This run uses the ASAP7 PDK with modified .lib files. The gates' delay, capacitance and power values were changed, so the results differ from those of the original ASAP7. The other PDK files (.lef, .gds, wire RC) are unchanged.

===== src/rtl/redirect_controller_if.sv =====
// Front-end control bundle between the hazard/branch logic and the redirect controller.
// The pipeline side drives the master modport. The controller uses the slave modport.
interface redirect_controller_if #(
  parameter int CNT_W = 16
) ();
  logic [1:0]       PCSrcE;
  logic             lwStall;
  logic             imem_ready;
  logic [1:0]       PCSelF;
  logic             StallF;
  logic             StallD;
  logic             FlushD;
  logic             FlushE;
  logic             squash_busy;
  logic [CNT_W-1:0] redirect_cnt;

  modport master (
    output PCSrcE, lwStall, imem_ready,
    input  PCSelF, StallF, StallD, FlushD, FlushE, squash_busy, redirect_cnt
  );

  modport slave (
    input  PCSrcE, lwStall, imem_ready,
    output PCSelF, StallF, StallD, FlushD, FlushE, squash_busy, redirect_cnt
  );
endinterface


===== src/rtl/redirect_controller.sv =====
// Sequences PC select, stall and flush controls around Execute-stage redirects,
// load-use hazards and instruction-memory back-pressure, with a wrong-path squash window.
module redirect_controller #(
  parameter int SQUASH_N = 1,
  parameter int CNT_W    = 16
) (
  input  logic                  clk,
  input  logic                  rst,
  redirect_controller_if.slave  bus
);

  typedef enum logic [1:0] {
    RUN    = 2'b01,
    SQUASH = 2'b10
  } state_t;

  localparam logic [3:0] SQ_INIT = 4'(SQUASH_N);

  state_t           state_q, state_d;
  logic [3:0]       sq_cnt_q, sq_cnt_d;
  logic [CNT_W-1:0] cnt_q, cnt_d;

  logic       redir;
  logic       in_squash;
  logic       state_legal;
  logic [1:0] pcsel;
  logic       stall_f, stall_d, flush_d, flush_e;

  assign redir       = (bus.PCSrcE == 2'b01) || (bus.PCSrcE == 2'b10);
  assign in_squash   = (state_q == SQUASH);
  assign state_legal = (state_q == RUN) || (state_q == SQUASH);

  always_ff @(posedge clk or negedge rst) begin
    if (!rst) begin
      state_q  <= RUN;
      sq_cnt_q <= '0;
      cnt_q    <= '0;
    end else begin
      state_q  <= state_d;
      sq_cnt_q <= sq_cnt_d;
      cnt_q    <= cnt_d;
    end
  end

  always_comb begin
    state_d  = state_q;
    sq_cnt_d = sq_cnt_q;
    pcsel    = 2'b00;
    stall_f  = 1'b0;
    stall_d  = 1'b0;
    flush_d  = 1'b0;
    flush_e  = 1'b0;

    if (redir) begin
      // Target always loads; the stalled Decode instruction is flushed, so lwStall is moot.
      pcsel   = bus.PCSrcE;
      flush_d = 1'b1;
      flush_e = 1'b1;
      if (SQUASH_N > 0) begin
        state_d  = SQUASH;
        sq_cnt_d = SQ_INIT;
      end else begin
        state_d  = RUN;
        sq_cnt_d = '0;
      end
    end else begin
      if (!bus.imem_ready) begin
        stall_f = 1'b1;
        flush_d = 1'b1;
        flush_e = bus.lwStall;
      end else begin
        if (bus.lwStall) begin
          stall_f = 1'b1;
          flush_e = 1'b1;
          stall_d = !in_squash;
        end
        if (in_squash) begin
          // Each accepted fetch in the window is wrong-path and is discarded.
          flush_d = 1'b1;
          if (sq_cnt_q > 4'd1) begin
            sq_cnt_d = sq_cnt_q - 4'd1;
          end else begin
            sq_cnt_d = '0;
            state_d  = RUN;
          end
        end
      end
      if (!state_legal) begin
        state_d  = RUN;
        sq_cnt_d = '0;
      end
    end
  end

  always_comb begin
    cnt_d = cnt_q;
    if (redir && (cnt_q != {CNT_W{1'b1}})) begin
      cnt_d = cnt_q + CNT_W'(1);
    end
  end

  // Reset forces bubbles into Decode and Execute regardless of inputs.
  assign bus.PCSelF       = rst ? pcsel   : 2'b00;
  assign bus.StallF       = rst ? stall_f : 1'b0;
  assign bus.StallD       = rst ? stall_d : 1'b0;
  assign bus.FlushD       = rst ? flush_d : 1'b1;
  assign bus.FlushE       = rst ? flush_e : 1'b1;
  assign bus.squash_busy  = in_squash;
  assign bus.redirect_cnt = cnt_q;

endmodule


===== src/flat_wrapper.sv =====
// flat-port wrapper written by rule: the top's interface ports become plain ports
module redirect_controller_flat 
#(
  parameter int SQUASH_N = 1,
  parameter int CNT_W    = 16
)
  (clk, rst, bus_PCSrcE, bus_lwStall, bus_imem_ready, bus_PCSelF, bus_StallF, bus_StallD, bus_FlushD, bus_FlushE, bus_squash_busy, bus_redirect_cnt);
  redirect_controller_if #(.CNT_W(CNT_W)) bus_i ();
  input  logic clk;
  input  logic rst;
  input wire logic [$bits(bus_i.PCSrcE)-1:0] bus_PCSrcE;
  input wire logic [$bits(bus_i.lwStall)-1:0] bus_lwStall;
  input wire logic [$bits(bus_i.imem_ready)-1:0] bus_imem_ready;
  output wire logic [$bits(bus_i.PCSelF)-1:0] bus_PCSelF;
  output wire logic [$bits(bus_i.StallF)-1:0] bus_StallF;
  output wire logic [$bits(bus_i.StallD)-1:0] bus_StallD;
  output wire logic [$bits(bus_i.FlushD)-1:0] bus_FlushD;
  output wire logic [$bits(bus_i.FlushE)-1:0] bus_FlushE;
  output wire logic [$bits(bus_i.squash_busy)-1:0] bus_squash_busy;
  output wire logic [$bits(bus_i.redirect_cnt)-1:0] bus_redirect_cnt;
  assign bus_i.PCSrcE = bus_PCSrcE;
  assign bus_i.lwStall = bus_lwStall;
  assign bus_i.imem_ready = bus_imem_ready;
  assign bus_PCSelF = bus_i.PCSelF;
  assign bus_StallF = bus_i.StallF;
  assign bus_StallD = bus_i.StallD;
  assign bus_FlushD = bus_i.FlushD;
  assign bus_FlushE = bus_i.FlushE;
  assign bus_squash_busy = bus_i.squash_busy;
  assign bus_redirect_cnt = bus_i.redirect_cnt;
  redirect_controller #(.SQUASH_N(SQUASH_N), .CNT_W(CNT_W)) u_core (.clk(clk), .rst(rst), .bus(bus_i));
endmodule

===== config.mk =====
export PLATFORM = asap7
export DESIGN_NAME = redirect_controller_flat
export DESIGN_NICKNAME = d
export VERILOG_FILES = /design/src/rtl/redirect_controller_if.sv /design/src/rtl/redirect_controller.sv /design/src/flat_wrapper.sv
export SDC_FILE = /design/constraint.sdc
export NUM_CORES = 1
export LEC_CHECK = 0
export BUFFER_PORTS_ARGS = -buffer_cell BUFx2_ASAP7_75t_R
export CORE_ASPECT_RATIO = 1.5
export CORE_UTILIZATION = 54
export CORNER = TC
export CTS_CLUSTER_DIAMETER = 10
export CTS_CLUSTER_SIZE = 8
export DETAILED_ROUTE_END_ITERATION = 8
export HOLD_SLACK_MARGIN = 8.0
export PLACE_DENSITY_LB_ADDON = 0.25
export SLEW_MARGIN = 5
export SYNTH_ARGS = -nofsm -noshare
export SYNTH_HDL_FRONTEND = slang
export SYNTH_SLANG_ARGS = --single-unit
export TC_NLDM_LIB_FILES = /design/modified/asap7sc7p5t_AO_RVT_TT_nldm_211120.lib /design/modified/asap7sc7p5t_INVBUF_RVT_TT_nldm_220122.lib /design/modified/asap7sc7p5t_OA_RVT_TT_nldm_211120.lib /design/modified/asap7sc7p5t_SIMPLE_RVT_TT_nldm_211120.lib /design/modified/asap7sc7p5t_SEQ_RVT_TT_nldm_220123.lib

===== constraint.sdc =====
# times in ps, capacitances in fF
create_clock -name clk -period 225 [get_ports clk]
set_input_delay 22.5 -clock clk [delete_from_list [all_inputs] [get_ports clk]]
set_output_delay 22.5 -clock clk [all_outputs]
set_load 1 [all_outputs]

===== asap7_excerpts/config.mk =====
# Excerpt of asap7/config.mk
# The design's config.mk overrides what is set with ?=.
export DONT_USE_CELLS          = *x1p*_ASAP7* *xp*_ASAP7*
export DONT_USE_CELLS          += SDF* ICG*
export PLACE_DENSITY ?= 0.60
export MIN_ROUTING_LAYER       ?= M2
export MIN_CLK_ROUTING_LAYER   ?= M4
export MAX_ROUTING_LAYER       ?= M7

===== asap7_excerpts/tech.lef =====
# Excerpt of asap7/lef/asap7_tech_1x_201209.lef
LAYER M1
  TYPE ROUTING ;
  DIRECTION VERTICAL ;
  PITCH 0.036 ;
  WIDTH 0.018 ;
END M1
LAYER M2
  TYPE ROUTING ;
  DIRECTION HORIZONTAL ;
  WIDTH 0.018 ;
  PITCH 0.045 0.036 ;
END M2
LAYER M3
  TYPE ROUTING ;
  DIRECTION VERTICAL ;
  PITCH 0.036 ;
  WIDTH 0.018 ;
END M3
LAYER M4
  TYPE ROUTING ;
  DIRECTION HORIZONTAL ;
  PITCH 0.048 ;
  WIDTH 0.024 ;
END M4
LAYER M5
  TYPE ROUTING ;
  DIRECTION VERTICAL ;
  PITCH 0.048 ;
  WIDTH 0.024 ;
END M5
LAYER M6
  TYPE ROUTING ;
  DIRECTION HORIZONTAL ;
  PITCH 0.064 ;
  WIDTH 0.032 ;
END M6
LAYER M7
  TYPE ROUTING ;
  DIRECTION VERTICAL ;
  PITCH 0.064 ;
  WIDTH 0.032 ;
  TYPE ROUTING ;
  DIRECTION VERTICAL ;
END M7
# Excerpt of asap7/lef/asap7sc7p5t_28_R_1x_220121a.lef
SITE asap7sc7p5t
  CLASS CORE ;
  SIZE 0.054 BY 0.270 ;
END asap7sc7p5t

===== asap7_excerpts/setRC.tcl =====
# Excerpt of asap7/setRC.tcl
# kohm/um and fF/um, for estimates until the routed wires are extracted.
set_layer_rc -layer M2 -resistance 4.62311E-02 -capacitance 1.84542E-01
set_layer_rc -layer M3 -resistance 3.63251E-02 -capacitance 1.53955E-01
set_layer_rc -layer M4 -resistance 2.03083E-02 -capacitance 1.89434E-01
set_layer_rc -layer M5 -resistance 1.93005E-02 -capacitance 1.71593E-01
set_layer_rc -layer M6 -resistance 1.18619E-02 -capacitance 1.76146E-01
set_layer_rc -layer M7 -resistance 1.25311E-02 -capacitance 1.47030E-01
set_wire_rc -signal -resistance 3.23151E-02 -capacitance 1.73323E-01
set_wire_rc -clock -resistance 5.13971E-02 -capacitance 1.44549E-01

===== asap7_excerpts/modified/cells.lib =====
/* Modified .lib (not the original ASAP7 values) */
/* Excerpt of the modified library that the flow read. Cells: for some kinds of gate, the type with
   the most instances after synthesis of the first run. Some cells of the worst setup path after
   synthesis of the first run are included. Delay tables are given for some arcs of that path, cut
   to the rows and columns near its slews and loads. Of an arc's conditions, only those that set its
   delay on the path are kept. Further tables are examples, with their first few index points only.
   All files have the units and conditions of the first. Everything else is left out. */
/* /design/modified/asap7sc7p5t_AO_RVT_TT_nldm_211120.lib (modified) */
library (asap7sc7p5t_AO_RVT_TT_nldm_211120) {
  delay_model : table_lookup;
  capacitive_load_unit (1,ff);
  leakage_power_unit : "1pW";
  time_unit : "1ps";
  voltage_unit : "1V";
  nom_voltage : 0.7;
  lu_table_template (delay_template_7x7_x1) {
    variable_1 : input_net_transition;
    variable_2 : total_output_net_capacitance;
  }
  cell (AO21x1_ASAP7_75t_R) {
    area : 0.08748;
    leakage_power () {
      value : 263.293;
    }
    pin (Y) {
      direction : output;
      function : "(A1 * A2) + (B)";
      timing () {
        related_pin : "A1";
        timing_sense : positive_unate;
        timing_type : combinational;
        cell_rise (delay_template_7x7_x1) {
          index_1 ("5, 10");
          index_2 ("0.72, 1.44, 2.88");
          values ( \
            "11.2751, 13.4881, 17.5094", \
            "12.0243, 14.2362, 18.2538" \
          );
        }
      }
    }
    pin (A1) {
      direction : input;
      capacitance : 0.66167;
      rise_capacitance : 0.66167;
      fall_capacitance : 0.6515;
    }
    pin (A2) {
      direction : input;
      capacitance : 0.678324;
      rise_capacitance : 0.678324;
      fall_capacitance : 0.677836;
    }
    pin (B) {
      direction : input;
      capacitance : 0.679177;
      rise_capacitance : 0.671767;
      fall_capacitance : 0.679177;
    }
  }
}
/* /design/modified/asap7sc7p5t_INVBUF_RVT_TT_nldm_220122.lib (modified) */
library (asap7sc7p5t_INVBUF_RVT_TT_nldm_211120) {
  lu_table_template (delay_template_7x7_x1) {
    variable_1 : input_net_transition;
    variable_2 : total_output_net_capacitance;
  }
  power_lut_template (power_template_7x7_x1) {
    variable_1 : input_transition_time;
    variable_2 : total_output_net_capacitance;
  }
  cell (BUFx2_ASAP7_75t_R) {
    area : 0.0729;
    leakage_power () {
      value : 148.704;
    }
    pin (Y) {
      direction : output;
      function : "A";
      timing () {
        related_pin : "A";
        timing_sense : positive_unate;
        timing_type : combinational;
        cell_rise (delay_template_7x7_x1) {
          index_1 ("5, 10, 20");
          index_2 ("1.44, 2.88");
          values ( \
            "16.6249, 19.8799", \
            "18.3701, 21.5566", \
            "21.5415, 24.7495" \
          );
        }
      }
    }
    pin (A) {
      direction : input;
      capacitance : 0.657163;
      rise_capacitance : 0.657163;
      fall_capacitance : 0.657103;
    }
  }
  cell (INVx1_ASAP7_75t_R) {
    area : 0.04374;
    leakage_power () {
      value : 73.1571;
    }
    pin (Y) {
      direction : output;
      function : "!A";
      timing () {
        related_pin : "A";
        timing_sense : negative_unate;
        timing_type : combinational;
        cell_rise (delay_template_7x7_x1) {
          index_1 ("5, 10, 20");
          index_2 ("0.72, 1.44");
          values ( \
            "3.72986, 5.31428", \
            "4.69765, 6.27259", \
            "6.26033, 8.24504" \
          );
        }
      }
      internal_power () {
        related_pin : "A";
        rise_power (power_template_7x7_x1) {
          index_1 ("5, 10");
          index_2 ("0.72, 1.44");
          values ( \
            "0.0948293, 0.0973105", \
            "0.0906649, 0.0930056" \
          );
        }
      }
    }
    pin (A) {
      direction : input;
      capacitance : 0.898896;
      rise_capacitance : 0.898896;
      fall_capacitance : 0.898488;
    }
  }
}
/* /design/modified/asap7sc7p5t_OA_RVT_TT_nldm_211120.lib (modified) */
library (asap7sc7p5t_OA_RVT_TT_nldm_211120) {
  lu_table_template (delay_template_7x7_x1) {
    variable_1 : input_net_transition;
    variable_2 : total_output_net_capacitance;
  }
  cell (OA21x2_ASAP7_75t_R) {
    area : 0.10206;
    leakage_power () {
      value : 216.943;
    }
    pin (Y) {
      direction : output;
      function : "(A1 * B) + (A2 * B)";
      timing () {
        related_pin : "A1";
        timing_sense : positive_unate;
        timing_type : combinational;
        cell_rise (delay_template_7x7_x1) {
          index_1 ("5, 10, 20");
          index_2 ("1.44, 2.88");
          values ( \
            "20.1935, 23.7242", \
            "21.6495, 25.1778", \
            "24.8187, 28.2934" \
          );
        }
      }
    }
    pin (A1) {
      direction : input;
      capacitance : 0.615699;
      rise_capacitance : 0.607331;
      fall_capacitance : 0.615699;
    }
    pin (A2) {
      direction : input;
      capacitance : 0.649229;
      rise_capacitance : 0.648156;
      fall_capacitance : 0.649229;
    }
    pin (B) {
      direction : input;
      capacitance : 0.635646;
      rise_capacitance : 0.635646;
      fall_capacitance : 0.627273;
    }
  }
}
/* /design/modified/asap7sc7p5t_SIMPLE_RVT_TT_nldm_211120.lib (modified) */
library (asap7sc7p5t_SIMPLE_RVT_TT_nldm_211120) {
  lu_table_template (delay_template_7x7_x1) {
    variable_1 : input_net_transition;
    variable_2 : total_output_net_capacitance;
  }
  power_lut_template (power_template_7x7_x1) {
    variable_1 : input_transition_time;
    variable_2 : total_output_net_capacitance;
  }
  cell (AND3x1_ASAP7_75t_R) {
    area : 0.08748;
    leakage_power () {
      value : 106.806;
    }
    pin (Y) {
      direction : output;
      function : "(A * B * C)";
      timing () {
        related_pin : "C";
        timing_sense : positive_unate;
        timing_type : combinational;
        cell_rise (delay_template_7x7_x1) {
          index_1 ("20, 40, 80");
          index_2 ("1.44, 2.88, 5.76");
          values ( \
            "29.4706, 35.8517, 47.5416", \
            "32.4342, 38.9111, 50.6575", \
            "36.9136, 43.511, 55.4968" \
          );
        }
      }
    }
    pin (A) {
      direction : input;
      capacitance : 0.849247;
      rise_capacitance : 0.848307;
      fall_capacitance : 0.849247;
    }
    pin (B) {
      direction : input;
      capacitance : 0.796342;
      rise_capacitance : 0.796342;
      fall_capacitance : 0.779185;
    }
    pin (C) {
      direction : input;
      capacitance : 0.795298;
      rise_capacitance : 0.795298;
      fall_capacitance : 0.776559;
    }
  }
  cell (AND3x2_ASAP7_75t_R) {
    area : 0.10206;
    pin (Y) {
      direction : output;
      function : "(A * B * C)";
      timing () {
        related_pin : "C";
        timing_sense : positive_unate;
        timing_type : combinational;
        cell_rise (delay_template_7x7_x1) {
          index_1 ("10, 20");
          index_2 ("2.88, 5.76, 11.52");
          values ( \
            "33.3633, 40.3117, 52.5172", \
            "35.0958, 42.0574, 54.2541" \
          );
        }
      }
    }
    pin (A) {
      direction : input;
      capacitance : 0.85026;
      rise_capacitance : 0.848399;
      fall_capacitance : 0.85026;
    }
    pin (B) {
      direction : input;
      capacitance : 0.793159;
      rise_capacitance : 0.793159;
      fall_capacitance : 0.776691;
    }
    pin (C) {
      direction : input;
      capacitance : 0.841124;
      rise_capacitance : 0.841124;
      fall_capacitance : 0.823487;
    }
  }
  cell (NAND2x1_ASAP7_75t_R) {
    area : 0.08748;
    leakage_power () {
      value : 149.626;
    }
    pin (Y) {
      direction : output;
      function : "(!A) + (!B)";
      timing () {
        related_pin : "A";
        timing_sense : negative_unate;
        timing_type : combinational;
        cell_rise (delay_template_7x7_x1) {
          index_1 ("5, 10, 20");
          index_2 ("0.72, 1.44, 2.88");
          values ( \
            "7.1602, 9.2055, 13.1947", \
            "8.34382, 10.4563, 14.4322", \
            "10.868, 12.9406, 16.9658" \
          );
        }
      }
    }
    pin (A) {
      direction : input;
      capacitance : 1.13871;
      rise_capacitance : 1.13871;
      fall_capacitance : 1.09707;
    }
    pin (B) {
      direction : input;
      capacitance : 1.13888;
      rise_capacitance : 1.13717;
      fall_capacitance : 1.13888;
    }
  }
  cell (NOR2x1_ASAP7_75t_R) {
    area : 0.08748;
    leakage_power () {
      value : 163.305;
    }
    pin (Y) {
      direction : output;
      function : "(!A * !B)";
      timing () {
        related_pin : "A";
        timing_sense : negative_unate;
        timing_type : combinational;
        cell_rise (delay_template_7x7_x1) {
          index_1 ("5, 10");
          index_2 ("0.72, 1.44");
          values ( \
            "6.36236, 8.28569", \
            "7.39311, 9.33163" \
          );
        }
      }
    }
    pin (A) {
      direction : input;
      capacitance : 1.45197;
      rise_capacitance : 1.39743;
      fall_capacitance : 1.45197;
    }
    pin (B) {
      direction : input;
      capacitance : 1.47491;
      rise_capacitance : 1.47491;
      fall_capacitance : 1.47133;
    }
  }
  cell (OR3x1_ASAP7_75t_R) {
    area : 0.08748;
    leakage_power () {
      value : 110.641;
    }
    pin (Y) {
      direction : output;
      function : "(A) + (B) + (C)";
    }
    pin (A) {
      direction : input;
      capacitance : 0.597424;
      rise_capacitance : 0.597424;
      fall_capacitance : 0.595306;
    }
    pin (B) {
      direction : input;
      capacitance : 0.558593;
      rise_capacitance : 0.54716;
      fall_capacitance : 0.558593;
    }
    pin (C) {
      direction : input;
      capacitance : 0.558881;
      rise_capacitance : 0.546383;
      fall_capacitance : 0.558881;
    }
  }
  cell (OR4x1_ASAP7_75t_R) {
    area : 0.10206;
    pin (Y) {
      direction : output;
      function : "(A) + (B) + (C) + (D)";
      timing () {
        related_pin : "B";
        timing_sense : positive_unate;
        timing_type : combinational;
        cell_rise (delay_template_7x7_x1) {
          index_1 ("20, 40, 80");
          index_2 ("1.44, 2.88");
          values ( \
            "11.8282, 14.9906", \
            "14.1458, 17.3444", \
            "17.2007, 20.3784" \
          );
        }
      }
    }
    pin (A) {
      direction : input;
      capacitance : 0.602137;
      rise_capacitance : 0.602137;
      fall_capacitance : 0.598423;
    }
    pin (B) {
      direction : input;
      capacitance : 0.557374;
      rise_capacitance : 0.546485;
      fall_capacitance : 0.557374;
    }
    pin (C) {
      direction : input;
      capacitance : 0.553255;
      rise_capacitance : 0.542399;
      fall_capacitance : 0.553255;
    }
    pin (D) {
      direction : input;
      capacitance : 0.572904;
      rise_capacitance : 0.56034;
      fall_capacitance : 0.572904;
    }
  }
  cell (OR5x1_ASAP7_75t_R) {
    area : 0.11664;
    pin (Y) {
      direction : output;
      function : "(A) + (B) + (C) + (D) + (E)";
      timing () {
        related_pin : "C";
        timing_sense : positive_unate;
        timing_type : combinational;
        cell_rise (delay_template_7x7_x1) {
          index_1 ("5, 10, 20");
          index_2 ("2.88, 5.76");
          values ( \
            "14.8899, 21.1145", \
            "15.7404, 21.9783", \
            "17.6429, 23.884" \
          );
        }
      }
    }
    pin (A) {
      direction : input;
      capacitance : 0.521828;
      rise_capacitance : 0.521828;
      fall_capacitance : 0.52045;
    }
    pin (B) {
      direction : input;
      capacitance : 0.474364;
      rise_capacitance : 0.462738;
      fall_capacitance : 0.474364;
    }
    pin (C) {
      direction : input;
      capacitance : 0.472686;
      rise_capacitance : 0.460727;
      fall_capacitance : 0.472686;
    }
    pin (D) {
      direction : input;
      capacitance : 0.473322;
      rise_capacitance : 0.461611;
      fall_capacitance : 0.473322;
    }
    pin (E) {
      direction : input;
      capacitance : 0.511003;
      rise_capacitance : 0.498444;
      fall_capacitance : 0.511003;
    }
  }
  cell (TIEHIx1_ASAP7_75t_R) {
    area : 0.04374;
    leakage_power () {
      value : 1.85012;
    }
    pin (H) {
      direction : output;
      function : "1";
    }
  }
  cell (XNOR2x1_ASAP7_75t_R) {
    area : 0.17496;
    pin (Y) {
      direction : output;
      function : "(A * B) + (!A * !B)";
      timing () {
        related_pin : "B";
        timing_sense : positive_unate;
        timing_type : combinational;
        when : "A";
        cell_rise (delay_template_7x7_x1) {
          index_1 ("10, 20");
          index_2 ("0.72, 1.44, 2.88");
          values ( \
            "15.3833, 16.9417, 19.605", \
            "17.1216, 18.6431, 21.3143" \
          );
        }
      }
    }
    pin (A) {
      direction : input;
      capacitance : 1.48917;
      rise_capacitance : 1.45663;
      fall_capacitance : 1.48917;
    }
    pin (B) {
      direction : input;
      capacitance : 1.48602;
      rise_capacitance : 1.47533;
      fall_capacitance : 1.48602;
    }
  }
  cell (XNOR2x2_ASAP7_75t_R) {
    area : 0.16038;
    leakage_power () {
      value : 406.844;
    }
    pin (Y) {
      direction : output;
      function : "(A * B) + (!A * !B)";
      internal_power () {
        related_pin : "B";
        when : "!A";
        rise_power (power_template_7x7_x1) {
          index_1 ("5, 10");
          index_2 ("1.44, 2.88");
          values ( \
            "0.308505, 0.313443", \
            "0.306011, 0.310744" \
          );
        }
      }
    }
    pin (A) {
      direction : input;
      capacitance : 0.953202;
      rise_capacitance : 0.949025;
      fall_capacitance : 0.953202;
    }
    pin (B) {
      direction : input;
      capacitance : 0.921541;
      rise_capacitance : 0.921541;
      fall_capacitance : 0.819055;
    }
  }
}
/* /design/modified/asap7sc7p5t_SEQ_RVT_TT_nldm_220123.lib (modified) */
library (asap7sc7p5t_SEQ_RVT_TT_nldm_220123) {
  lu_table_template (delay_template_7x7) {
    variable_1 : input_net_transition;
    variable_2 : total_output_net_capacitance;
  }
  power_lut_template (passive_power_template_7x1) {
    variable_1 : input_transition_time;
  }
  cell (DFFASRHQNx1_ASAP7_75t_R) {
    area : 0.37908;
    leakage_power () {
      value : 372.236;
    }
    pin (QN) {
      direction : output;
      function : "IQN";
      timing () {
        related_pin : "CLK";
        timing_sense : non_unate;
        timing_type : rising_edge;
        cell_rise (delay_template_7x7) {
          index_1 ("5, 10");
          index_2 ("1.44, 2.88, 5.76, 11.52");
          values ( \
            "38.9661, 44.8511, 54.585, 71.337", \
            "40.155, 46.044, 55.7785, 72.5307" \
          );
        }
      }
    }
    pin (CLK) {
      direction : input;
      capacitance : 0.578624;
      rise_capacitance : 0.578624;
      fall_capacitance : 0.57637;
      internal_power () {
        when : "(!D * !RESETN * !SETN * !QN)";
        rise_power (passive_power_template_7x1) {
          index_1 ("5, 10, 20");
          values ( \
            "0.301726, 0.298442, 0.292928" \
          );
        }
      }
    }
    pin (D) {
      direction : input;
      capacitance : 0.702099;
      rise_capacitance : 0.702099;
      fall_capacitance : 0.698444;
    }
    pin (RESETN) {
      direction : input;
      capacitance : 0.924737;
      rise_capacitance : 0.924737;
      fall_capacitance : 0.921655;
    }
    pin (SETN) {
      direction : input;
      capacitance : 1.34931;
      rise_capacitance : 1.34655;
      fall_capacitance : 1.34931;
    }
    ff (IQN,IQNN) {
      clear : "!SETN";
      clocked_on : "CLK";
      next_state : "!D";
      preset : "!RESETN";
    }
  }
}

# results with the modified .lib
# [Word level (Yosys, flattened, before mapping)]
# Cells that the tools add are included.
[word_totals] reg_bits=22 input_bits=6 out_inout_bits=23 wordCells=47
[classes] addsub=2 magnitude_cmp=1 n_eq_ne=8 mux=27 reduce_logical=6
[ops] operator="$mux 4" n=5
[ops] operator="$add 16x1->16 const B" n=1
[ops] operator="$ne 16x16->1 const B" n=1
[ops] operator="$mux 1" n=15
[ops] operator="$mux 2" n=7
[ops] operator="$ne 3x2->1 const B" n=2
[ops] operator="$eq 2x1->1 const B" n=2
[ops] operator="$eq 2x2->1 const B" n=2
[ops] operator="$gt 4x1->1 const B" n=1
[ops] operator="$sub 4x1->4 const B" n=1
[ops] operator="$ne 3x1->1 const B" n=1
[ops] operator="$reduce_and 3->1" n=1
[ops] operator="$logic_or 1x1->1" n=2
[ops] operator="$reduce_and 2->1" n=1
[ops] operator="$logic_and 1x1->1" n=1
[ops] operator="$logic_not 1->1" n=1

# [Depth between registers and ports, before layout]
# Gate-level depths: netlist of the first run.
[depth] ltp_word=6 depth_mapped=5 depth_no_buf=5

# [Worst setup path after synthesis of the first run]
# No wires, ideal clock.
[synth_timing] path_type="register to register" start="reg u_core.cnt_q[9], in the netlist u_core.bus.redirect_cnt[9]" end="reg u_core.cnt_q[3], in the netlist u_core.bus.redirect_cnt[3]" setup_ps=15.7 t_arrival_ps=170.2 required_time_ps=209.3 setup_slack_ps=39.1 path_stages_with_launch=6 n_path_buf=0 period_less_slack_ps=185.9 cell_sequence="DFFASRHQNx1 OR4x1 OR5x1 AND3x2 AND3x1 XNOR2x1"
[synth_between] elab_chain_len=2
[synth_lines] element="from (decl)" line_no="redirect_controller.sv:21" source="logic [CNT_W-1:0] cnt_q, cnt_d;"
[synth_lines] element="from (signal assigned)" line_no="redirect_controller.sv:41" source="cnt_q <= cnt_d;"
[synth_lines] element="$ne 16x16->1" line_no="redirect_controller.sv:97" source="if (redir && (cnt_q != {CNT_W{1'b1}})) begin"
[synth_lines] element="$logic_and 1x1->1" line_no="redirect_controller.sv:97"
# No other way between the ends.
# A chain may end at the register's enable or synchronous reset.

# [Final worst setup path of the first run]
[layout_timing] start="reg u_core.state_q[0]" end="out bus_StallD"
[layout_between] elab_chain_len=6
[layout_lines] element="from (decl)" line_no="redirect_controller.sv:19" source="state_t state_q, state_d;"
[layout_lines] element="from (signal assigned)" line_no="redirect_controller.sv:39" source="state_q <= state_d;"
[layout_lines] element="$eq 2x2->1" line_no="redirect_controller.sv:30" source="assign in_squash = (state_q == SQUASH);"
[layout_lines] element="$logic_not 1->1" line_no="redirect_controller.sv:75" source="stall_d = !in_squash;"
[layout_lines] element="$mux 1" line_no="redirect_controller.sv:72" source="if (bus.lwStall) begin"
[layout_lines] element="$mux 1" line_no="redirect_controller.sv:67" source="if (!bus.imem_ready) begin"
[layout_lines] element="$mux 1" line_no="redirect_controller.sv:54" source="if (redir) begin"
[layout_lines] element="$mux 1" line_no="redirect_controller.sv:105" source="assign bus.StallD = rst ? stall_d : 1'b0;"
[layout_lines] element="to (decl)" line_no="flat_wrapper.sv:16" source="output wire logic [$bits(bus_i.StallD)-1:0] bus_StallD;"
# No other way between the ends.

# [The excerpt's cells in the synthesized netlist of the first run]
[synth_cell_usage] cell_type="INVx1" n=25 total_area_um2=1.094
[synth_cell_usage] cell_type="DFFASRHQNx1" n=22 total_area_um2=8.340
[synth_cell_usage] cell_type="NOR2x1" n=9 total_area_um2=0.787
[synth_cell_usage] cell_type="OR3x1" n=7 total_area_um2=0.612
[synth_cell_usage] cell_type="AND3x1" n=6 total_area_um2=0.525
[synth_cell_usage] cell_type="AO21x1" n=6 total_area_um2=0.525
[synth_cell_usage] cell_type="XNOR2x2" n=5 total_area_um2=0.802
[synth_cell_usage] cell_type="OA21x2" n=5 total_area_um2=0.510
[synth_cell_usage] cell_type="NAND2x1" n=5 total_area_um2=0.437
[synth_cell_usage] cell_type="OR4x1" n=3 total_area_um2=0.306
[synth_cell_usage] cell_type="XNOR2x1" n=2 total_area_um2=0.350
[synth_cell_usage] cell_type="OR5x1" n=1 total_area_um2=0.117
[synth_cell_usage] cell_type="AND3x2" n=1 total_area_um2=0.102
[synth_cell_usage] cell_type="BUFx2" n=1 total_area_um2=0.073
[synth_cell_usage] cell_type="TIEHIx1" n=1 total_area_um2=0.044
[synth_cell_usage] cell_type="other types (13)" n=23 total_area_um2=2.916
[synth_cell_usage] cell_type="total" n=122 total_area_um2=17.540

# [Worst setup path after synthesis of the first run, arc by arc]
# No wires, ideal clock.
[synth_path_start] path_type="register to register" launch_clk_at_ps=0.0
[synth_path_arcs] cell_type="DFFASRHQNx1" pins="CLK to QN" edges="rise to rise" input_slew_ps=0.0 fanout=6 load_cap_fF=5.33 cell_delay_ps=51.9 t_out_ps=51.9
[synth_path_arcs] cell_type="OR4x1" pins="B to Y" edges="rise to rise" input_slew_ps=41.2 fanout=4 load_cap_fF=2.26 cell_delay_ps=16.1 t_out_ps=68.0
[synth_path_arcs] cell_type="OR5x1" pins="C to Y" edges="rise to rise" input_slew_ps=12.6 fanout=2 load_cap_fF=3.58 cell_delay_ps=17.8 t_out_ps=85.8
[synth_path_arcs] cell_type="AND3x2" pins="C to Y" edges="rise to rise" input_slew_ps=19.2 fanout=4 load_cap_fF=3.82 cell_delay_ps=37.2 t_out_ps=123.0
[synth_path_arcs] cell_type="AND3x1" pins="C to Y" edges="rise to rise" input_slew_ps=24.6 fanout=1 load_cap_fF=1.48 cell_delay_ps=30.3 t_out_ps=153.3
[synth_path_arcs] cell_type="XNOR2x1" pins="B to Y" edges="rise to rise" input_slew_ps=19.1 fanout=1 load_cap_fF=0.70 cell_delay_ps=16.9 t_out_ps=170.2
[synth_path_end] t_arrival_ps=170.2 required_time_ps=209.3 setup_slack_ps=39.1

# results with the modified .lib
==> results of run 1 <==
==> registers in the layout (all words and copies together), names as in the netlist <==
name	cells
u_core.bus.redirect_cnt	16
u_core.sq_cnt_q	4
u_core.state_q	2
==> cell type report <==
class	instances	area [um^2]	area share (%)
Inverter	25	1.09	4.72
Multi-Input combinational cell	73	7.99	34.5
Tap cell	50	1.46	6.29
Clock buffer	4	0.335	1.45
Sequential cell	22	8.34	36.0
Tie cell	22	0.962	4.15
Timing Repair Buffer	40	2.99	12.9
==> power by group through the flow <==
stage / Clock, mW / Combinational (mW) / Sequential, mW
after floorplan: 0 / 0.116 / 0.224
after global placement: 0 / 0.192 / 0.218
after detailed placement: 0 / 0.195 / 0.220
after CTS: 0.0666 / 0.198 / 0.215
after global routing: 0.0691 / 0.207 / 0.218
final: 0.0655 / 0.197 / 0.215
==> cells in the mapped netlist (all sizes together) <==
library cell and n:
AND2 2, AND3 7, AND4 1, AO21 6, AOI21 5, AOI211 1
AOI22 1, BUF 1, DFFASRHQN 22, INV 25, NAND2 5, NAND3 1
NOR2 9, NOR3 1, OA21 5, OA211 1, OAI21 2, OR2 2
OR3 9, OR4 5, OR5 1, TIEHI 1, XNOR2 7, XOR2 2
==> cells by family (layout without fill, tap and decap cells) <==
family,count (synthesis),in the layout,synth area share (%)
xor gates and xnor gates,9,9,8.40
DFF,22,22,47.5
buffers and inverters,26,69,6.65
other,1,22,0.249
and+or+nand+nor,43,43,24.1
AOI/OAI and AO/OA,21,21,13.1
==> per-stage QoR <==
stage                     cell area, um^2  worst slack (ps)  power [mW]  util, %
after floorplan                      18.5              39.1       0.340        -
after global placement               22.3              40.4       0.410     72.0
after detailed placement             22.3              35.7       0.414     72.0
after CTS                            23.1              21.6       0.480     74.5
after global routing                 23.2              16.1       0.494     74.8
final                                23.2              22.1       0.478     74.8
==> worst min-delay path: cells and delay by family <==
family | cells | cell delay, ps
buffers and inverters | 1 | 16
AOI/OAI and AO/OA | 1 | 12
and+or+nand+nor | 1 | 32
==> metal layers <==
layer  wire (um)  GRT usage, %  vias up
M6             0             0        0
M2           106          13.3      693
M7             0             0        -
M4            30          2.84       14
M1             -             -      497
M5             9          2.06        0
M3           175          16.0       62
==> worst max-delay path by stage <==
stage                                          start  cells past startpoint  slack, ps                    endpoint
after global routing               u_core.state_q[0]                      5         16                  bus_StallD
after CTS                          u_core.state_q[0]                      5         22                  bus_StallD
after floorplan           u_core.bus.redirect_cnt[9]                      5         39  u_core.bus.redirect_cnt[3]
after detailed placement  u_core.bus.redirect_cnt[3]                      5         36  u_core.bus.redirect_cnt[2]
final                              u_core.state_q[0]                      5         22                  bus_StallD
after global placement    u_core.bus.redirect_cnt[3]                      5         40  u_core.bus.redirect_cnt[2]
==> what timing repair did <==
item,in CTS,in global routing
endpoints found under the hold margin,13,1
hold buffers,6,1
setup buffers,0,0
==> results.sh, run 1 <==
export IMPL_r2r_slack_ps=33
export IMPL_final_cells=236
export IMPL_clock_latency_ps=50
export IMPL_min_period_ps=203
export IMPL_clock_skew_ps=5.38
export IMPL_cts_sinks=22
export IMPL_hp_class="in -> reg"
export IMPL_drive_gt1_share_pct=36.0
export IMPL_start_util_pct=56.6
export IMPL_netlist_area_um2=17.5
export IMPL_fmax_mhz=4930
export IMPL_drt_iter0_drc=43
export IMPL_path_cells="INVx1 > NOR2x1 > OR3x1 > NOR2x1 > BUFx2"
export IMPL_clock_power_share_pct=13.7
export IMPL_cap_violations=0
export IMPL_pwr_share_comb_pct=41.3
export IMPL_outcome="completed"
export IMPL_syn2layout_area_growth_pct=32.1
export IMPL_worstMarginPinSlew_ps=54.9
export IMPL_yosysTopAreaCellShare_pct=47.5
export IMPL_core_rowCount=25
export IMPL_die_area_um2=59.7
export IMPL_synth_area_leaders="DFFASRHQNx1, INVx1, XNOR2x2"
export IMPL_slowest_delay_ps=58
export IMPL_num_vias=1266
export IMPL_cp_num_buf_inv=2
export IMPL_post_dp_hpwl_um=252
export IMPL_die_x_um=6.65
export IMPL_power_density_nw_per_um2=20600
export IMPL_setup_tns_ps=0
export IMPL_drt_pass1_iterations=3
export IMPL_timing_rr_end="u_core.bus.redirect_cnt[2]"
export IMPL_wirelength_um=322
export IMPL_htreeDepth=1
export IMPL_crit_path_end_kind="output pin"
export IMPL_io_buffers=28
export IMPL_root_buffer="BUFx2"
export IMPL_rr_startpoint="u_core.bus.redirect_cnt[6]"
export IMPL_num_nets_final=193
export IMPL_vdd_drop_max_uv=5860
export IMPL_place_inst=225
export IMPL_clock_path_buffers=2
export IMPL_cp_slowest_cell="DFFASRHQNx1"
export IMPL_grt_pass1_wl_um=548
export IMPL_ys_seq_area_share_pct=47.5
export IMPL_grt_overflow_total=0
export IMPL_layout_cells_most_common="BUFx2"
export IMPL_holdPathStages=3
export IMPL_synth_seq_cells=22
export IMPL_hold_violations=0
export IMPL_synthCells=122
export IMPL_yosysUniqueCellTypes=28
export IMPL_avgRoutedWirePerCell_um=1.36
export IMPL_slew_violations=0
export IMPL_power_frac_seq_pct=45.0
export IMPL_crit_type="reg -> out"
export IMPL_syn_area_per_cell_um2=0.144
export IMPL_power_switching_mw=0.191
export IMPL_antenna_cells=0
export IMPL_finalWeightedCongestion=0.514
export IMPL_core_area_um2=31.0
export IMPL_holdPathEnd="u_core.sq_cnt_q[3]"
export IMPL_leakage_nw=20.4
export IMPL_switching_share_pct=39.9
export IMPL_cts_resized=0
export IMPL_yosys_warnings=1
export IMPL_setup_viol=0
export IMPL_remaining_drc_errors=0
export IMPL_fp_dieH_um=8.98
export IMPL_cts_tree="built"
export IMPL_grt_pass1_vias=1295
export IMPL_yosysTopAreaCell="DFFASRHQNx1"
export IMPL_rr_worst_depth=5
export IMPL_period_share_pct=90.2
export IMPL_min_from="bus_imem_ready"
export IMPL_hold_ws_ps=16.7
export IMPL_intPower_mw=0.288
export IMPL_cp_arrival_ps=180
export IMPL_detail_route_antenna_nets=0
export IMPL_cts_buffers=3
export IMPL_clkTransAtPathRegs_ps=43
export IMPL_mostFrequentLayoutCells="BUFx2, INVx1, DFFASRHQNx1, TIEHIx1, NOR2x1"
export IMPL_cp_required_ps=203
export IMPL_grt_setup_unrepaired="no"
export IMPL_critPathLaunchType="register"
export IMPL_max_slew_margin_pct=82.8
export IMPL_crit_top_cell="NOR2x1"
export IMPL_io_pins=29
export IMPL_cp_top_family="flip-flops"
export IMPL_grt_use_total_pct=7.10
export IMPL_critPathMaxFanout=4
export IMPL_viasPerCell=5.36
export IMPL_grt_max_degree=13
export IMPL_fillers=176
No activity file was read; power rests on OpenSTA's default activity.
==> run 2, diff against run 1 <==
ABC_AREA = 1   (was not set)
CORE_UTILIZATION = 55   (was 54)
# results with the modified .lib
==> results.sh, run 2 <==
export IMPL_outcome="completed"
export IMPL_synth_area_leaders="DFFASRHQNx1, XOR2x2, NAND2x1"
export IMPL_place_inst=275
export IMPL_viasPerCell=5.49
export IMPL_hp_class="in -> reg"
export IMPL_start_util_pct=56.6
export IMPL_avgRoutedWirePerCell_um=1.43
export IMPL_wirelength_um=402
export IMPL_grt_max_degree=13
export IMPL_die_area_um2=69.1
export IMPL_setup_tns_ps=0
export IMPL_yosysTopAreaCellShare_pct=38.4
export IMPL_max_slew_margin_pct=72.8
export IMPL_power_density_nw_per_um2=16200
export IMPL_drive_gt1_share_pct=28.0
export IMPL_switching_share_pct=43.7
export IMPL_yosysUniqueCellTypes=22
export IMPL_fmax_mhz=4940
export IMPL_fillers=218
export IMPL_cp_required_ps=203
export IMPL_min_period_ps=202
export IMPL_cts_sinks=22
export IMPL_setup_viol=0
export IMPL_intPower_mw=0.244
export IMPL_critPathMaxFanout=3
export IMPL_clock_path_buffers=2
export IMPL_cp_arrival_ps=180
export IMPL_post_cts_setup_buffers=0
export IMPL_m2_length_um=129
export IMPL_htreeDepth=1
export IMPL_clock_skew_ps=5.59
export IMPL_min_from="bus_imem_ready"
export IMPL_wl_m4_um=20
export IMPL_design_area_um2=26.8
export IMPL_dr_wl_m3_um=230
export IMPL_synth_most_common_cell="INVx1"
export IMPL_rr_startpoint="u_core.bus.redirect_cnt[12]"
export IMPL_synthCells=169
export IMPL_grt_setup_unrepaired="no"
export IMPL_r2r_slack_ps=49
export IMPL_fp_dieH_um=9.69
export IMPL_syn2layout_area_growth_pct=23.5
export IMPL_syn_area_per_cell_um2=0.128
export IMPL_cap_violations=0
export IMPL_num_nets_final=232
export IMPL_crit_type="reg -> out"
export IMPL_die_x_um=7.13
export IMPL_post_dp_hpwl_um=330
export IMPL_grt_pass1_wl_um=680
export IMPL_io_buffers=28
export IMPL_clock_latency_ps=51
export IMPL_cp_startpoint="u_core.state_q[0]"
export IMPL_rr_worst_depth=5
export IMPL_grt_overflow_total=0
export IMPL_synth_common_cells="INVx1, DFFASRHQNx1, NAND2x1, OR3x1, NOR2x1"
export IMPL_grt_pass1_vias=1539
export IMPL_remaining_drc_errors=0
export IMPL_layout_cells_most_common="INVx1"
export IMPL_yosysTopAreaCell="DFFASRHQNx1"
export IMPL_root_buffer="BUFx2"
export IMPL_power_switching_mw=0.189
export IMPL_core_area_um2=38.4
export IMPL_synth_seq_cells=22
export IMPL_clock_power_share_pct=15.2
export IMPL_antenna_cells=0
export IMPL_maxUsedRoutingLayer="M5"
export IMPL_endpoint="bus_StallD"
export IMPL_clkTransAtPathRegs_ps=42
export IMPL_cts_buffers=3
export IMPL_slew_violations=0
export IMPL_drt_pass1_iterations=2
export IMPL_critPathLaunchType="register"
export IMPL_power_frac_seq_pct=42.0
export IMPL_period_share_pct=90.0
export IMPL_finalWeightedCongestion=0.488
export IMPL_mostFrequentLayoutCells="INVx1, BUFx2, DFFASRHQNx1, TIEHIx1, NAND2x1"
export IMPL_final_cells=281
export IMPL_leakage_nw=26.1
export IMPL_num_vias=1544
export IMPL_detail_route_antenna_nets=0
export IMPL_hold_violations=0
export IMPL_cts_tree="built"
export IMPL_synth_main_ff_cell="DFFASRHQNx1"
export IMPL_pwr_share_comb_pct=42.8
export IMPL_timing_rr_end="u_core.bus.redirect_cnt[7]"
export IMPL_worstMarginPinSlew_ps=87.2
export IMPL_async_flop_share_pct=100
export IMPL_netlist_area_um2=21.7
export IMPL_placed_area_um2=26.3
export IMPL_core_rowCount=28
export IMPL_ys_seq_area_share_pct=38.4
export IMPL_io_pins=29
export IMPL_crit_path_end_kind="output pin"
export IMPL_grt_use_total_pct=7.53
export IMPL_vdd_drop_max_uv=6390
export IMPL_largest_reg_flops=16
export IMPL_yosys_warnings=1
export IMPL_drt_iter0_drc=16
==> run 2: cell families after synthesis <==
family / count (synthesis) / synth area share, %
xor gates and xnor gates: 16 / 12.0
and+or+nand+nor: 76 / 33.4
other: 1 / 0.201
AOI/OAI and AO/OA: 17 / 7.99
buffers and inverters: 37 / 7.99
DFF: 22 / 38.4
==> run 2: layer usage <==
layer / vias up / global-route usage [%]
M2: 846 / 14.5
M4: 24 / 1.46
M1: 611 / -
M7: - / 0
M5: 0 / 3.20
M3: 63 / 17.0
M6: 0 / 0
==> run 2: worst min-delay path by stage <==
stage                              end  slack [ps]  cells past startpoint
CTS                 u_core.sq_cnt_q[1]           9                      5
finish              u_core.sq_cnt_q[1]          10                      5
global route        u_core.sq_cnt_q[1]           8                      5
global placement    u_core.sq_cnt_q[0]          40                      1
detailed placement  u_core.sq_cnt_q[0]          40                      1
floorplan            u_core.state_q[0]           4                      0
==> run 2: layout make-up <==
class,instances,area [um^2],share of cell area (%)
clock buffers,4,0.335,1.25
tie cells,22,0.962,3.59
well taps,56,1.63,6.09
repair buffers,32,2.36,8.81
inverters,36,1.59,5.93
multi-input cells,109,11.6,43.2
flip-flops and latches,22,8.34,31.1
==> run 2: power groups by stage <==
stage	Sequential [mW]	Combinational (mW)	Clock [mW]
6_report	0.182	0.186	0.0660
5_1_grt	0.184	0.196	0.0705
4_1_cts	0.182	0.187	0.0670
3_5_place_dp	0.186	0.185	0
3_3_place_gp	0.186	0.183	0
2_1_floorplan	0.181	0.138	0
==> run 2: metrics by stage <==
| step | hold WS (ps) | setup slack (ps) | util, % | total power, mW |
|---|---|---|---|---|
| finish | 9.92 | 22.6 | 69.9 | 0.434 |
| global route | 8.06 | 14.7 | 69.9 | 0.451 |
| CTS | 8.61 | 21.8 | 69.9 | 0.436 |
| detailed placement | 40.3 | 35.2 | 68.6 | 0.371 |
| global placement | 39.8 | 36.5 | 68.6 | 0.368 |
| floorplan | 4.10 | 66.4 | - | 0.320 |
==> run 2: critical path, stage by stage (launching register included) <==
cell and delay (ps):
DFFASRHQNx1 54, INVx1 11, NOR2x1 9, OR4x1 24
INVx1 6, NAND2x1 6, INVx1 4, BUFx2 16
==> run 2: repair_timing <==
action	in CTS	in global routing
hold buffers	2	0
hold endpoints to repair	11	0
gates resized for setup	0	0
==> run 3, diff against run 2 <==
clock period = 240 ps   (was 225 ps; I/O delays follow)
# results with the modified .lib
==> results.sh, run 3 (synthesis results as in run 2) <==
export IMPL_layout_cells_most_common="INVx1"
export IMPL_num_nets_final=231
export IMPL_cp_top_family="flip-flops"
export IMPL_slew_violations=0
export IMPL_path_cells="INVx1 > NOR2x1 > OR4x1 > INVx1 > NAND2x1 > INVx1 > BUFx2"
export IMPL_viasPerCell=5.62
export IMPL_grt_use_total_pct=7.91
export IMPL_cts_resized=0
export IMPL_max_slew_margin_pct=65.3
export IMPL_start_util_pct=56.6
export IMPL_grt_max_degree=17
export IMPL_cts_sinks=22
export IMPL_rr_worst_depth=5
export IMPL_cp_required_ps=216
export IMPL_crit_path_end_kind="output pin"
export IMPL_drt_iter0_drc=13
export IMPL_clock_path_buffers=2
export IMPL_cp_arrival_ps=180
export IMPL_grt_overflow_total=0
export IMPL_finalWeightedCongestion=0.496
export IMPL_grt_setup_unrepaired="no"
export IMPL_cp_slowest_cell="DFFASRHQNx1"
export IMPL_r2r_slack_ps=65
export IMPL_crit_top_cell="INVx1"
export IMPL_vdd_drop_max_uv=6530
export IMPL_timing_rr_end="u_core.bus.redirect_cnt[7]"
export IMPL_grt_pass1_wl_um=709
export IMPL_avgRoutedWirePerCell_um=1.52
export IMPL_clock_skew_ps=4.94
export IMPL_hold_violations=0
export IMPL_leakage_nw=25.8
export IMPL_rr_startpoint="u_core.bus.redirect_cnt[12]"
export IMPL_grt_pass1_vias=1593
export IMPL_cp_startpoint="u_core.state_q[0]"
export IMPL_outcome="completed"
export IMPL_io_buffers=28
export IMPL_total_power_mw=0.395
export IMPL_cap_violations=0
export IMPL_critPathMaxFanout=3
export IMPL_largest_reg_flops=16
export IMPL_critPathLaunchType="register"
export IMPL_htreeDepth=1
export IMPL_remaining_drc_errors=0
export IMPL_core_area_um2=38.4
export IMPL_fmax_mhz=4890
export IMPL_clock_latency_ps=50
export IMPL_die_area_um2=69.1
export IMPL_post_dp_hpwl_um=359
export IMPL_mostFrequentLayoutCells="INVx1, BUFx2, DFFASRHQNx1, TIEHIx1, NAND2x1"
export IMPL_clkTransAtPathRegs_ps=40
export IMPL_syn2layout_area_growth_pct=22.6
export IMPL_worstMarginPinSlew_ps=111
export IMPL_fillers=227
export IMPL_die_x_um=7.13
export IMPL_io_pins=29
export IMPL_power_density_nw_per_um2=14900
export IMPL_core_rowCount=28
export IMPL_cts_buffers=3
export IMPL_setup_tns_ps=0
export IMPL_drive_gt1_share_pct=27.4
export IMPL_crit_type="reg -> out"
export IMPL_root_buffer="BUFx2"
export IMPL_post_route_util_pct=69.3
export IMPL_drt_pass1_iterations=3
export IMPL_num_vias=1567
export IMPL_hp_class="in -> async"
export IMPL_path_depth=7
export IMPL_slowest_delay_ps=54
export IMPL_period_share_pct=85.1
export IMPL_detail_route_antenna_nets=0
export IMPL_min_period_ps=204
export IMPL_fp_dieH_um=9.69
export IMPL_cts_tree="built"
export IMPL_cp_num_buf_inv=4
export IMPL_setup_viol=0
export IMPL_antenna_cells=0
export IMPL_wirelength_um=425
==> run 3: changes by cell type in the layout (fill, tap and decap cells not counted) <==
cell,delta
BUFx3,-1
BUFx4f,-1
==> run 3: timing repair <==
item,4_1_cts,5_1_grt
hold buffers,2,0
hold endpoints to repair,11,0
setup buffers,0,0
==> run 3: power by group <==
| part | leakage [nW] | internal [mW] | switching, mW | total, mW |
|---|---|---|---|---|
| combinational | 20.6 | 0.0662 | 0.107 | 0.173 |
| sequential | 5.00 | 0.140 | 0.0312 | 0.171 |
| clock | 0.223 | 0.0145 | 0.0367 | 0.0512 |
==> run 3: cell type report <==
class                      count  area (um^2)  share of cell area [%]
inverter                      36         1.59                    5.97
clock buffer                   3        0.219                   0.822
tie                           22        0.962                    3.62
timing repair buffer          31         2.27                    8.55
tap                           56         1.63                    6.14
multi-input combinational    109         11.6                    43.6
sequential                    22         8.34                    31.3
==> run 3: how the worst max path moves through the flow <==
stage	slack, ps	end
final	36	bus_StallD
after floorplan	81	u_core.bus.redirect_cnt[7]
after global placement	46	bus_StallF
after global routing	30	bus_StallD
after CTS	36	bus_StallD
after detailed placement	43	bus_StallF
==> run 3: per-stage QoR <==
stage / setup slack, ps / hold WS [ps] / std cells / instance area, um^2
after floorplan: 81.4 / 5.60 / 190 / 22.6
after global routing: 29.9 / 12.8 / 279 / 26.6
after CTS: 35.8 / 12.3 / 279 / 26.6
final: 35.6 / 12.3 / 279 / 26.6
after detailed placement: 42.9 / 42.7 / 274 / 26.2
after global placement: 46.3 / 42.1 / 274 / 26.2
==> run 3: worst register-to-register path: cells and delay by family, from the launching register on <==
kind	cells	stage delay (ps)
and+or+nand+nor	4	75
xor gates and xnor gates	1	26
DFF	1	63
==> run 3: routing by layer <==
| metal | up-vias | track usage, % | wire (um) |
|---|---|---|---|
| M4 | 26 | 1.70 | 29 |
| M5 | 0 | 3.38 | 21 |
| M2 | 850 | 13.7 | 118 |
| M6 | 0 | 0 | 0 |
| M1 | 608 | - | - |
| M7 | - | 0 | 0 |
| M3 | 83 | 18.9 | 256 |
